`src/rtl/rtc_timekeeper_if.sv`:
```
// Bus bundle for rtc_timekeeper: run/mode controls, time-set handshake,
// alarm settings and the BCD display outputs.
interface rtc_timekeeper_if;
    logic       run;
    logic       mode12;
    // Time-set handshake: a load is accepted on a cycle where set_valid and
    // set_ready are both 1; set_valid while set_ready is 0 is dropped.
    logic       set_valid;
    logic       set_ready;
    logic [4:0] set_hour;
    logic [5:0] set_min;
    logic [5:0] set_sec;
    logic       set_err;
    logic       alarm_en;
    logic [4:0] alarm_hour;
    logic [5:0] alarm_min;
    logic       alarm_hit;
    logic       sec_pulse;
    logic [7:0] hour_bcd;
    logic [7:0] min_bcd;
    logic [7:0] sec_bcd;
    logic       pm;
    logic       dbg_set_state;

    modport master (
        output run, mode12, set_valid, set_hour, set_min, set_sec,
               alarm_en, alarm_hour, alarm_min,
        input  set_ready, set_err, alarm_hit, sec_pulse,
               hour_bcd, min_bcd, sec_bcd, pm, dbg_set_state
    );

    modport slave (
        input  run, mode12, set_valid, set_hour, set_min, set_sec,
               alarm_en, alarm_hour, alarm_min,
        output set_ready, set_err, alarm_hit, sec_pulse,
               hour_bcd, min_bcd, sec_bcd, pm, dbg_set_state
    );
endinterface

```
`src/rtl/rtc_timekeeper.sv`:
```
// Time-of-day core: second prescaler, h/m/s counters, validated time load,
// minute-resolution alarm and 12/24-hour BCD display outputs.
module rtc_timekeeper #(
    parameter int TICK_DIV = 65536,
    parameter int CNT_W    = 17
) (
    input  logic                clock,
    input  logic                reset,
    rtc_timekeeper_if.slave     io_bus
);
    localparam logic [0:0]       ST_IDLE   = 1'b0;
    localparam logic [0:0]       ST_CHECK  = 1'b1;
    localparam logic [CNT_W-1:0] PRESC_TOP = CNT_W'(TICK_DIV - 1);
    localparam logic [CNT_W-1:0] PRESC_ONE = CNT_W'(1);

    logic [CNT_W-1:0] r_presc;
    logic [4:0]       r_hour;
    logic [5:0]       r_min;
    logic [5:0]       r_sec;
    logic [0:0]       r_state;
    logic [4:0]       r_sh_hour;
    logic [5:0]       r_sh_min;
    logic [5:0]       r_sh_sec;
    logic             r_set_err;
    logic             r_alarm_hit;
    logic             r_sec_pulse;

    logic       w_tick;
    logic       w_legal;
    logic       w_commit;
    logic       w_reject;
    logic       w_sec_wrap;
    logic       w_min_wrap;
    logic [5:0] w_nsec;
    logic [5:0] w_nmin;
    logic [4:0] w_nhour;
    logic       w_alarm_match;
    logic [4:0] w_h12;
    logic [4:0] w_hour_disp;

    function automatic logic [7:0] to_bcd(input logic [5:0] v);
        logic [5:0] t;
        logic [5:0] o;
        t = v / 6'd10;
        o = v - t * 6'd10;
        return {t[3:0], o[3:0]};
    endfunction

    assign w_tick   = io_bus.run && (r_presc == PRESC_TOP);
    assign w_legal  = (r_sh_hour < 5'd24) && (r_sh_min < 6'd60) && (r_sh_sec < 6'd60);
    assign w_commit = (r_state == ST_CHECK) && w_legal;
    assign w_reject = (r_state == ST_CHECK) && !w_legal;

    assign w_sec_wrap = (r_sec == 6'd59);
    assign w_min_wrap = w_sec_wrap && (r_min == 6'd59);
    assign w_nsec     = w_sec_wrap ? 6'd0 : r_sec + 6'd1;
    assign w_nmin     = !w_sec_wrap ? r_min : (w_min_wrap ? 6'd0 : r_min + 6'd1);
    assign w_nhour    = !w_min_wrap ? r_hour : ((r_hour == 5'd23) ? 5'd0 : r_hour + 5'd1);

    // Counters only ever hold legal values, so out-of-range alarm settings never match.
    assign w_alarm_match = io_bus.alarm_en && (w_nsec == 6'd0) &&
                           (w_nmin == io_bus.alarm_min) && (w_nhour == io_bus.alarm_hour);

    always_ff @(posedge clock or negedge reset) begin
        if (!reset) begin
            r_presc     <= '0;
            r_hour      <= '0;
            r_min       <= '0;
            r_sec       <= '0;
            r_set_err   <= 1'b0;
            r_alarm_hit <= 1'b0;
            r_sec_pulse <= 1'b0;
        end else begin
            r_set_err   <= w_reject;
            // A committing load swallows a coincident tick.
            r_sec_pulse <= w_tick && !w_commit;
            r_alarm_hit <= w_tick && !w_commit && w_alarm_match;
            if (w_commit) begin
                r_presc <= '0;
                r_hour  <= r_sh_hour;
                r_min   <= r_sh_min;
                r_sec   <= r_sh_sec;
            end else begin
                if (io_bus.run)
                    r_presc <= (r_presc == PRESC_TOP) ? '0 : r_presc + PRESC_ONE;
                if (w_tick) begin
                    r_hour <= w_nhour;
                    r_min  <= w_nmin;
                    r_sec  <= w_nsec;
                end
            end
        end
    end

    always_ff @(posedge clock or negedge reset) begin
        if (!reset) begin
            r_state   <= ST_IDLE;
            r_sh_hour <= '0;
            r_sh_min  <= '0;
            r_sh_sec  <= '0;
        end else begin
            case (r_state)
                ST_IDLE: begin
                    if (io_bus.set_valid) begin
                        r_sh_hour <= io_bus.set_hour;
                        r_sh_min  <= io_bus.set_min;
                        r_sh_sec  <= io_bus.set_sec;
                        r_state   <= ST_CHECK;
                    end
                end
                default: r_state <= ST_IDLE;
            endcase
        end
    end

    always_comb begin
        w_h12 = (r_hour >= 5'd12) ? r_hour - 5'd12 : r_hour;
        if (w_h12 == 5'd0)
            w_h12 = 5'd12;
        w_hour_disp = io_bus.mode12 ? w_h12 : r_hour;
    end

    assign io_bus.set_ready     = (r_state == ST_IDLE);
    assign io_bus.set_err       = r_set_err;
    assign io_bus.alarm_hit     = r_alarm_hit;
    assign io_bus.sec_pulse     = r_sec_pulse;
    assign io_bus.hour_bcd      = to_bcd({1'b0, w_hour_disp});
    assign io_bus.min_bcd       = to_bcd(r_min);
    assign io_bus.sec_bcd       = to_bcd(r_sec);
    assign io_bus.pm            = io_bus.mode12 && (r_hour >= 5'd12);
    assign io_bus.dbg_set_state = r_state[0];
endmodule
```
`src/flat_wrapper.sv`:
```
// flat-port wrapper written by rule: the top's interface ports become plain ports
module rtc_timekeeper_flat 
#(
    parameter int TICK_DIV = 65536,
    parameter int CNT_W    = 17
)
  (clock, reset, io_bus_run, io_bus_mode12, io_bus_set_valid, io_bus_set_hour, io_bus_set_min, io_bus_set_sec, io_bus_alarm_en, io_bus_alarm_hour, io_bus_alarm_min, io_bus_set_ready, io_bus_set_err, io_bus_alarm_hit, io_bus_sec_pulse, io_bus_hour_bcd, io_bus_min_bcd, io_bus_sec_bcd, io_bus_pm, io_bus_dbg_set_state);
  rtc_timekeeper_if io_bus_i ();
  input  logic clock;
  input  logic reset;
  input wire logic [$bits(io_bus_i.run)-1:0] io_bus_run;
  input wire logic [$bits(io_bus_i.mode12)-1:0] io_bus_mode12;
  input wire logic [$bits(io_bus_i.set_valid)-1:0] io_bus_set_valid;
  input wire logic [$bits(io_bus_i.set_hour)-1:0] io_bus_set_hour;
  input wire logic [$bits(io_bus_i.set_min)-1:0] io_bus_set_min;
  input wire logic [$bits(io_bus_i.set_sec)-1:0] io_bus_set_sec;
  input wire logic [$bits(io_bus_i.alarm_en)-1:0] io_bus_alarm_en;
  input wire logic [$bits(io_bus_i.alarm_hour)-1:0] io_bus_alarm_hour;
  input wire logic [$bits(io_bus_i.alarm_min)-1:0] io_bus_alarm_min;
  output wire logic [$bits(io_bus_i.set_ready)-1:0] io_bus_set_ready;
  output wire logic [$bits(io_bus_i.set_err)-1:0] io_bus_set_err;
  output wire logic [$bits(io_bus_i.alarm_hit)-1:0] io_bus_alarm_hit;
  output wire logic [$bits(io_bus_i.sec_pulse)-1:0] io_bus_sec_pulse;
  output wire logic [$bits(io_bus_i.hour_bcd)-1:0] io_bus_hour_bcd;
  output wire logic [$bits(io_bus_i.min_bcd)-1:0] io_bus_min_bcd;
  output wire logic [$bits(io_bus_i.sec_bcd)-1:0] io_bus_sec_bcd;
  output wire logic [$bits(io_bus_i.pm)-1:0] io_bus_pm;
  output wire logic [$bits(io_bus_i.dbg_set_state)-1:0] io_bus_dbg_set_state;
  assign io_bus_i.run = io_bus_run;
  assign io_bus_i.mode12 = io_bus_mode12;
  assign io_bus_i.set_valid = io_bus_set_valid;
  assign io_bus_i.set_hour = io_bus_set_hour;
  assign io_bus_i.set_min = io_bus_set_min;
  assign io_bus_i.set_sec = io_bus_set_sec;
  assign io_bus_i.alarm_en = io_bus_alarm_en;
  assign io_bus_i.alarm_hour = io_bus_alarm_hour;
  assign io_bus_i.alarm_min = io_bus_alarm_min;
  assign io_bus_set_ready = io_bus_i.set_ready;
  assign io_bus_set_err = io_bus_i.set_err;
  assign io_bus_alarm_hit = io_bus_i.alarm_hit;
  assign io_bus_sec_pulse = io_bus_i.sec_pulse;
  assign io_bus_hour_bcd = io_bus_i.hour_bcd;
  assign io_bus_min_bcd = io_bus_i.min_bcd;
  assign io_bus_sec_bcd = io_bus_i.sec_bcd;
  assign io_bus_pm = io_bus_i.pm;
  assign io_bus_dbg_set_state = io_bus_i.dbg_set_state;
  rtc_timekeeper #(.TICK_DIV(TICK_DIV), .CNT_W(CNT_W)) u_core (.clock(clock), .reset(reset), .io_bus(io_bus_i));
endmodule
```
`config.mk`:
```
export PLATFORM = ihp-sg13g2
export DESIGN_NAME = rtc_timekeeper_flat
export DESIGN_NICKNAME = d
export VERILOG_FILES = /design/src/rtl/rtc_timekeeper_if.sv /design/src/rtl/rtc_timekeeper.sv /design/src/flat_wrapper.sv
export SDC_FILE = /design/constraint.sdc
export NUM_CORES = 1
export LEC_CHECK = 0
export BUFFER_PORTS_ARGS = -buffer_cell sg13g2_buf_2
export CAP_MARGIN = 20
export CORE_ASPECT_RATIO = 2
export CORE_MARGIN = 24
export CORE_UTILIZATION = 45
export CTS_BUF_LIST = sg13g2_buf_4 sg13g2_buf_8
export DETAILED_ROUTE_END_ITERATION = 7
export PLACE_DENSITY = 0.66
export SLEW_MARGIN = 20
export SYNTH_ARGS = -nofsm -noshare
export SYNTH_HDL_FRONTEND = slang
export SYNTH_SLANG_ARGS = --single-unit
export TNS_END_PERCENT = 10
```
`constraint.sdc`:
```
create_clock -name clock -period 2.4 [get_ports clock]
set_clock_uncertainty 0.15 [all_clocks]
set_input_delay 0.12 -clock clock [delete_from_list [all_inputs] [get_ports clock]]
set_output_delay 0.12 -clock clock [all_outputs]
set_load 0.005 [all_outputs]
```
==> out/results.txt <==
The global-route wire length before repair was 22310 um. For the worst-skew pair, the clock arrives at the later sink with an insertion delay of 0.18 ns. The worst setup path is launched from a flip-flop. No sink is reached through more buffers than the 2 on the longest clock path.

The logs give 4 for the first-pass iteration count of the detailed router and 0 for the total count of hold-check failures in the final report. Die boundary height: 224.0 um. The logs give 568 for the post-layout instance count excluding filler cells and 0 for the number of diodes. Sink of the worst hold path: u_core.r_presc[0].

Setup repair after global routing left no endpoint under its margin. The final layout contains routed wiring with a total length of 14110 um. The logs give 603 for the final net count and 1.58 ns for the arrival time at the worst endpoint. The number of clock buffers added by TritonCTS is 9. Buffers placed on the I/O ports in this run total 59. Class of the most critical setup path: reg2reg. The flip-flop and latch count after synthesis came out at 55. For the pin with the worst max-slew slack, the measured transition is 0.3001 ns. The routed length per placed instance came out at 24.84 um. Timing analysis after detailed placement gives a worst setup slack of 0.7242 ns. The most common cell after layout, fill and taps aside was buf_2.

In this run the count of I/O pins placed on the die edge is 64. The worst register-to-register path begins at u_core.r_sec[5]. The number of vias per cell after detailed routing came out at 6.241.

Static timing analysis puts the maximum clock frequency at 587.8 MHz. The tree built by TritonCTS fans out to 55 sinks. Max-cap violations in this run came to 0. The global router's overall resource usage is 0.06382, and the largest fanout of any net on the critical path is 8. In the layout the commonest cells are 60 x buf_2, 55 x dfrbpq_1, 53 x nor2_1, 53 x o21ai_1, 49 x nand2_1. The capturing point of the worst reg2reg path was u_core.io_bus.alarm_hit. In the detailed route, the total length drawn on Metal4 is 469 um.

After clock tree synthesis, the repair step resized 0 gates. The number of max-fanout violations in the final report is 0, and the relative slew slack is 0.8803. The floorplan has 45 rows.

The flow ran to the end, and the final reports show no timing, DRC or antenna violations. The layout has 879 filler cells. The tools report the clock root buffer master as buf_8. The run gives 1 as the Yosys warning count.

In this run the worst hold path is classified as in2reg. The logs give 3453 for the number of global-route vias before repair and 0 for the remaining design rule violation count. For the initial core utilization, the log shows 0.4667. The logs give 0 for the final setup violation count and 0 for the number of pins exceeding their max-slew limit in the final report. Routability-driven placement finished with a final weighted congestion of 0.5018. The global route total overflow is 0, and the setup slack of the most critical reg-to-reg path is 0.70 ns.

The sort of element at the end of the critical path was a flip-flop. Once detailed placement completed, the half-perimeter wirelength came to 11490 um. The tools report the maximum vdd ir drop as 5457 uV.

From left edge to right edge, the die measures 136.0 um. The cell area after synthesis came out at 0.006973 sq mm. Synthesis produced 490 cells. The reported leakage power was 482.3 nW. Launch point of the worst hold path: io_bus_run. The core region is 0.01494 sq mm. The fraction of layout instances using a drive strength above 1 was 0.1268; the post-CTS setup-driven buffer insertion count was 0. The total number of vias was 3545; the initial antenna violation count was 0. The sequential element share of the synthesized area is 0.3864.

TritonCTS built the clock tree. Number of instances on the worst hold path: 3. The antenna violation net count after detailed routing is 0. The floorplan step defined a die boundary enclosing 0.03047 sq mm. Data on the critical path is required at its endpoint by 2.28 ns.

Routed length on Metal3: 5243 um. The worst setup margin is 0.6986 ns. The flow inserted 0 tap cells. A synthesized cell averages 14.23 sq um. The number of distinct library cells after synthesis was 33; the share of the cycle needed by the critical path after routing was 0.7089. After routing, the total negative slack on setup checks comes to 0 ns.

Measured in cells, the most critical reg-to-reg path has a length of 6. The number of placed instances, taps included, is 541. The H-tree generated during clock tree synthesis spans 3 levels. The highest metal layer carrying signal wires in the routed design is Metal5. Entering global routing, the biggest net connects 9 pins. Counting I/O delays and the setup requirement, the final critical path takes 1.701 ns.

Clock-pin slew was measured on the worst setup and hold paths at 0.03 ns. Dividing total power by cell area gives a power density of 374.7 mW/mm^2. Relative to the synthesized area, the layout overhead comes to 11.61%. For this block, the initial DRC count from the detailed router was 200.

After detailed routing, the wire length on Metal2 is 8380 um.
[through the flow]
step	instance area (sq um)	utilization	hold slack, ns	power, W
after global placement	7287	0.4877	0.1260	0.002403
final	7782	0.5208	0.01190	0.002916
after global routing	7782	0.5208	0.01740	0.003084
after floorplan	6995	-	0.06557	0.002153
after detailed placement	7287	0.4877	0.1295	0.002427
after CTS	7782	0.5208	0.0006831	0.002934
[worst max-delay path, cell delays in order, from the launching register on]
cell	delay [ns]
dfrbpq_1	0.24
and2_1	0.22
nand4_1	0.32
mux2_1	0.21
xnor2_1	0.09
nand4_1	0.16
nor4_1	0.16
[cell usage after synthesis]
cell type | number | area share
nor3_2 | 1 | 0.0023
nand3_1 | 17 | 0.022
nand2b_1 | 15 | 0.020
dfrbpq_1 | 55 | 0.39
inv_2 | 1 | 0.0010
a21oi_1 | 18 | 0.023
a221oi_1 | 13 | 0.027
and3_1 | 7 | 0.013
a22oi_1 | 10 | 0.016
buf_8 | 8 | 0.027
nand3b_1 | 3 | 0.0055
xnor2_1 | 22 | 0.046
nand2_1 | 49 | 0.051
or2_1 | 3 | 0.0039
nand4_1 | 17 | 0.027
buf_2 | 3 | 0.0039
nor2_1 | 53 | 0.055
or3_1 | 1 | 0.0018
xor2_1 | 13 | 0.027
tielo | 1 | 0.0010
buf_4 | 4 | 0.0083
buf_1 | 37 | 0.039
inv_1 | 26 | 0.020
nor4_1 | 7 | 0.011
o21ai_1 | 53 | 0.069
mux2_1 | 14 | 0.036
a21o_1 | 2 | 0.0036
or4_1 | 2 | 0.0042
and4_1 | 3 | 0.0062
nor4_2 | 1 | 0.0031
nor3_1 | 7 | 0.0091
nor2b_1 | 13 | 0.017
and2_1 | 11 | 0.014
[cells by family (layout without fill, tap and decap cells)]
family                 count (synthesis)  in the layout  share of synthesized area
XOR/XNOR                              35             35                    0.07286
AO/OA/AOI/OAI                         96             96                     0.1386
other                                  1              4                   0.001041
buffers and inverters                 79            154                    0.09915
AND/OR/NAND/NOR                      210            210                     0.2654
flip-flops                            55             55                     0.3864
multiplexers                          14             14                    0.03643
[layout make-up]
cell class	instances	area [sq um]	area share
multi-input cells	355	3580	0.4600
clock inverters	1	5.443	0.0006995
tie cells	4	29.03	0.003730
inverters	27	148.8	0.01912
clock buffers	9	212.3	0.02728
repair buffers	117	1112	0.1429
flip-flops and latches	55	2694	0.3462
[power by group]
| part | switching, W | internal [W] | total [W] |
|---|---|---|---|
| Combinational | 0.000500 | 0.000416 | 0.000916 |
| Clock | 0.000205 | 0.000277 | 0.000483 |
| Sequential | 0.000104 | 0.00141 | 0.00152 |
[per-layer routing]
| metal | up-vias | GRT usage |
|---|---|---|
| Metal4 | 2 | 0 |
| Metal5 | - | 0 |
| Metal2 | 1612 | 0.1829 |
| Metal1 | 1855 | - |
| Metal3 | 76 | 0.08186 |
[flip-flops by register name, summed over array words and instances, names as in the netlist]
| signal | count |
|---|---|
| u_core.r_presc | 17 |
| u_core.r_min | 6 |
| u_core.r_sec | 6 |
| u_core.r_sh_min | 6 |
| u_core.r_sh_sec | 6 |
| u_core.r_hour | 5 |
| u_core.r_sh_hour | 5 |
| u_core.io_bus.alarm_hit | 1 |
| u_core.io_bus.dbg_set_state | 1 |
| u_core.io_bus.sec_pulse | 1 |
| u_core.io_bus.set_err | 1 |
[timing repair]
action | CTS | global route
hold endpoints to repair | 17 | 0
hold buffers | 17 | 0
endpoints found under the setup margin | 0 | 0
[worst max-delay path by stage]
stage / from / endpoint / depth (start not counted) / slack, ns
after floorplan: u_core.r_presc[0] / u_core.r_min[4] / 7 / 0.93
after global placement: io_bus_run / u_core.r_hour[4] / 8 / 0.77
after detailed placement: u_core.r_presc[0] / u_core.r_hour[4] / 7 / 0.72
after CTS: u_core.r_hour[1] / io_bus_hour_bcd[1] / 9 / 0.71
after global routing: u_core.r_presc[0] / u_core.r_hour[4] / 7 / 0.49
final: u_core.r_sec[5] / u_core.io_bus.alarm_hit / 6 / 0.70
Power figures use the tool's default switching activity.
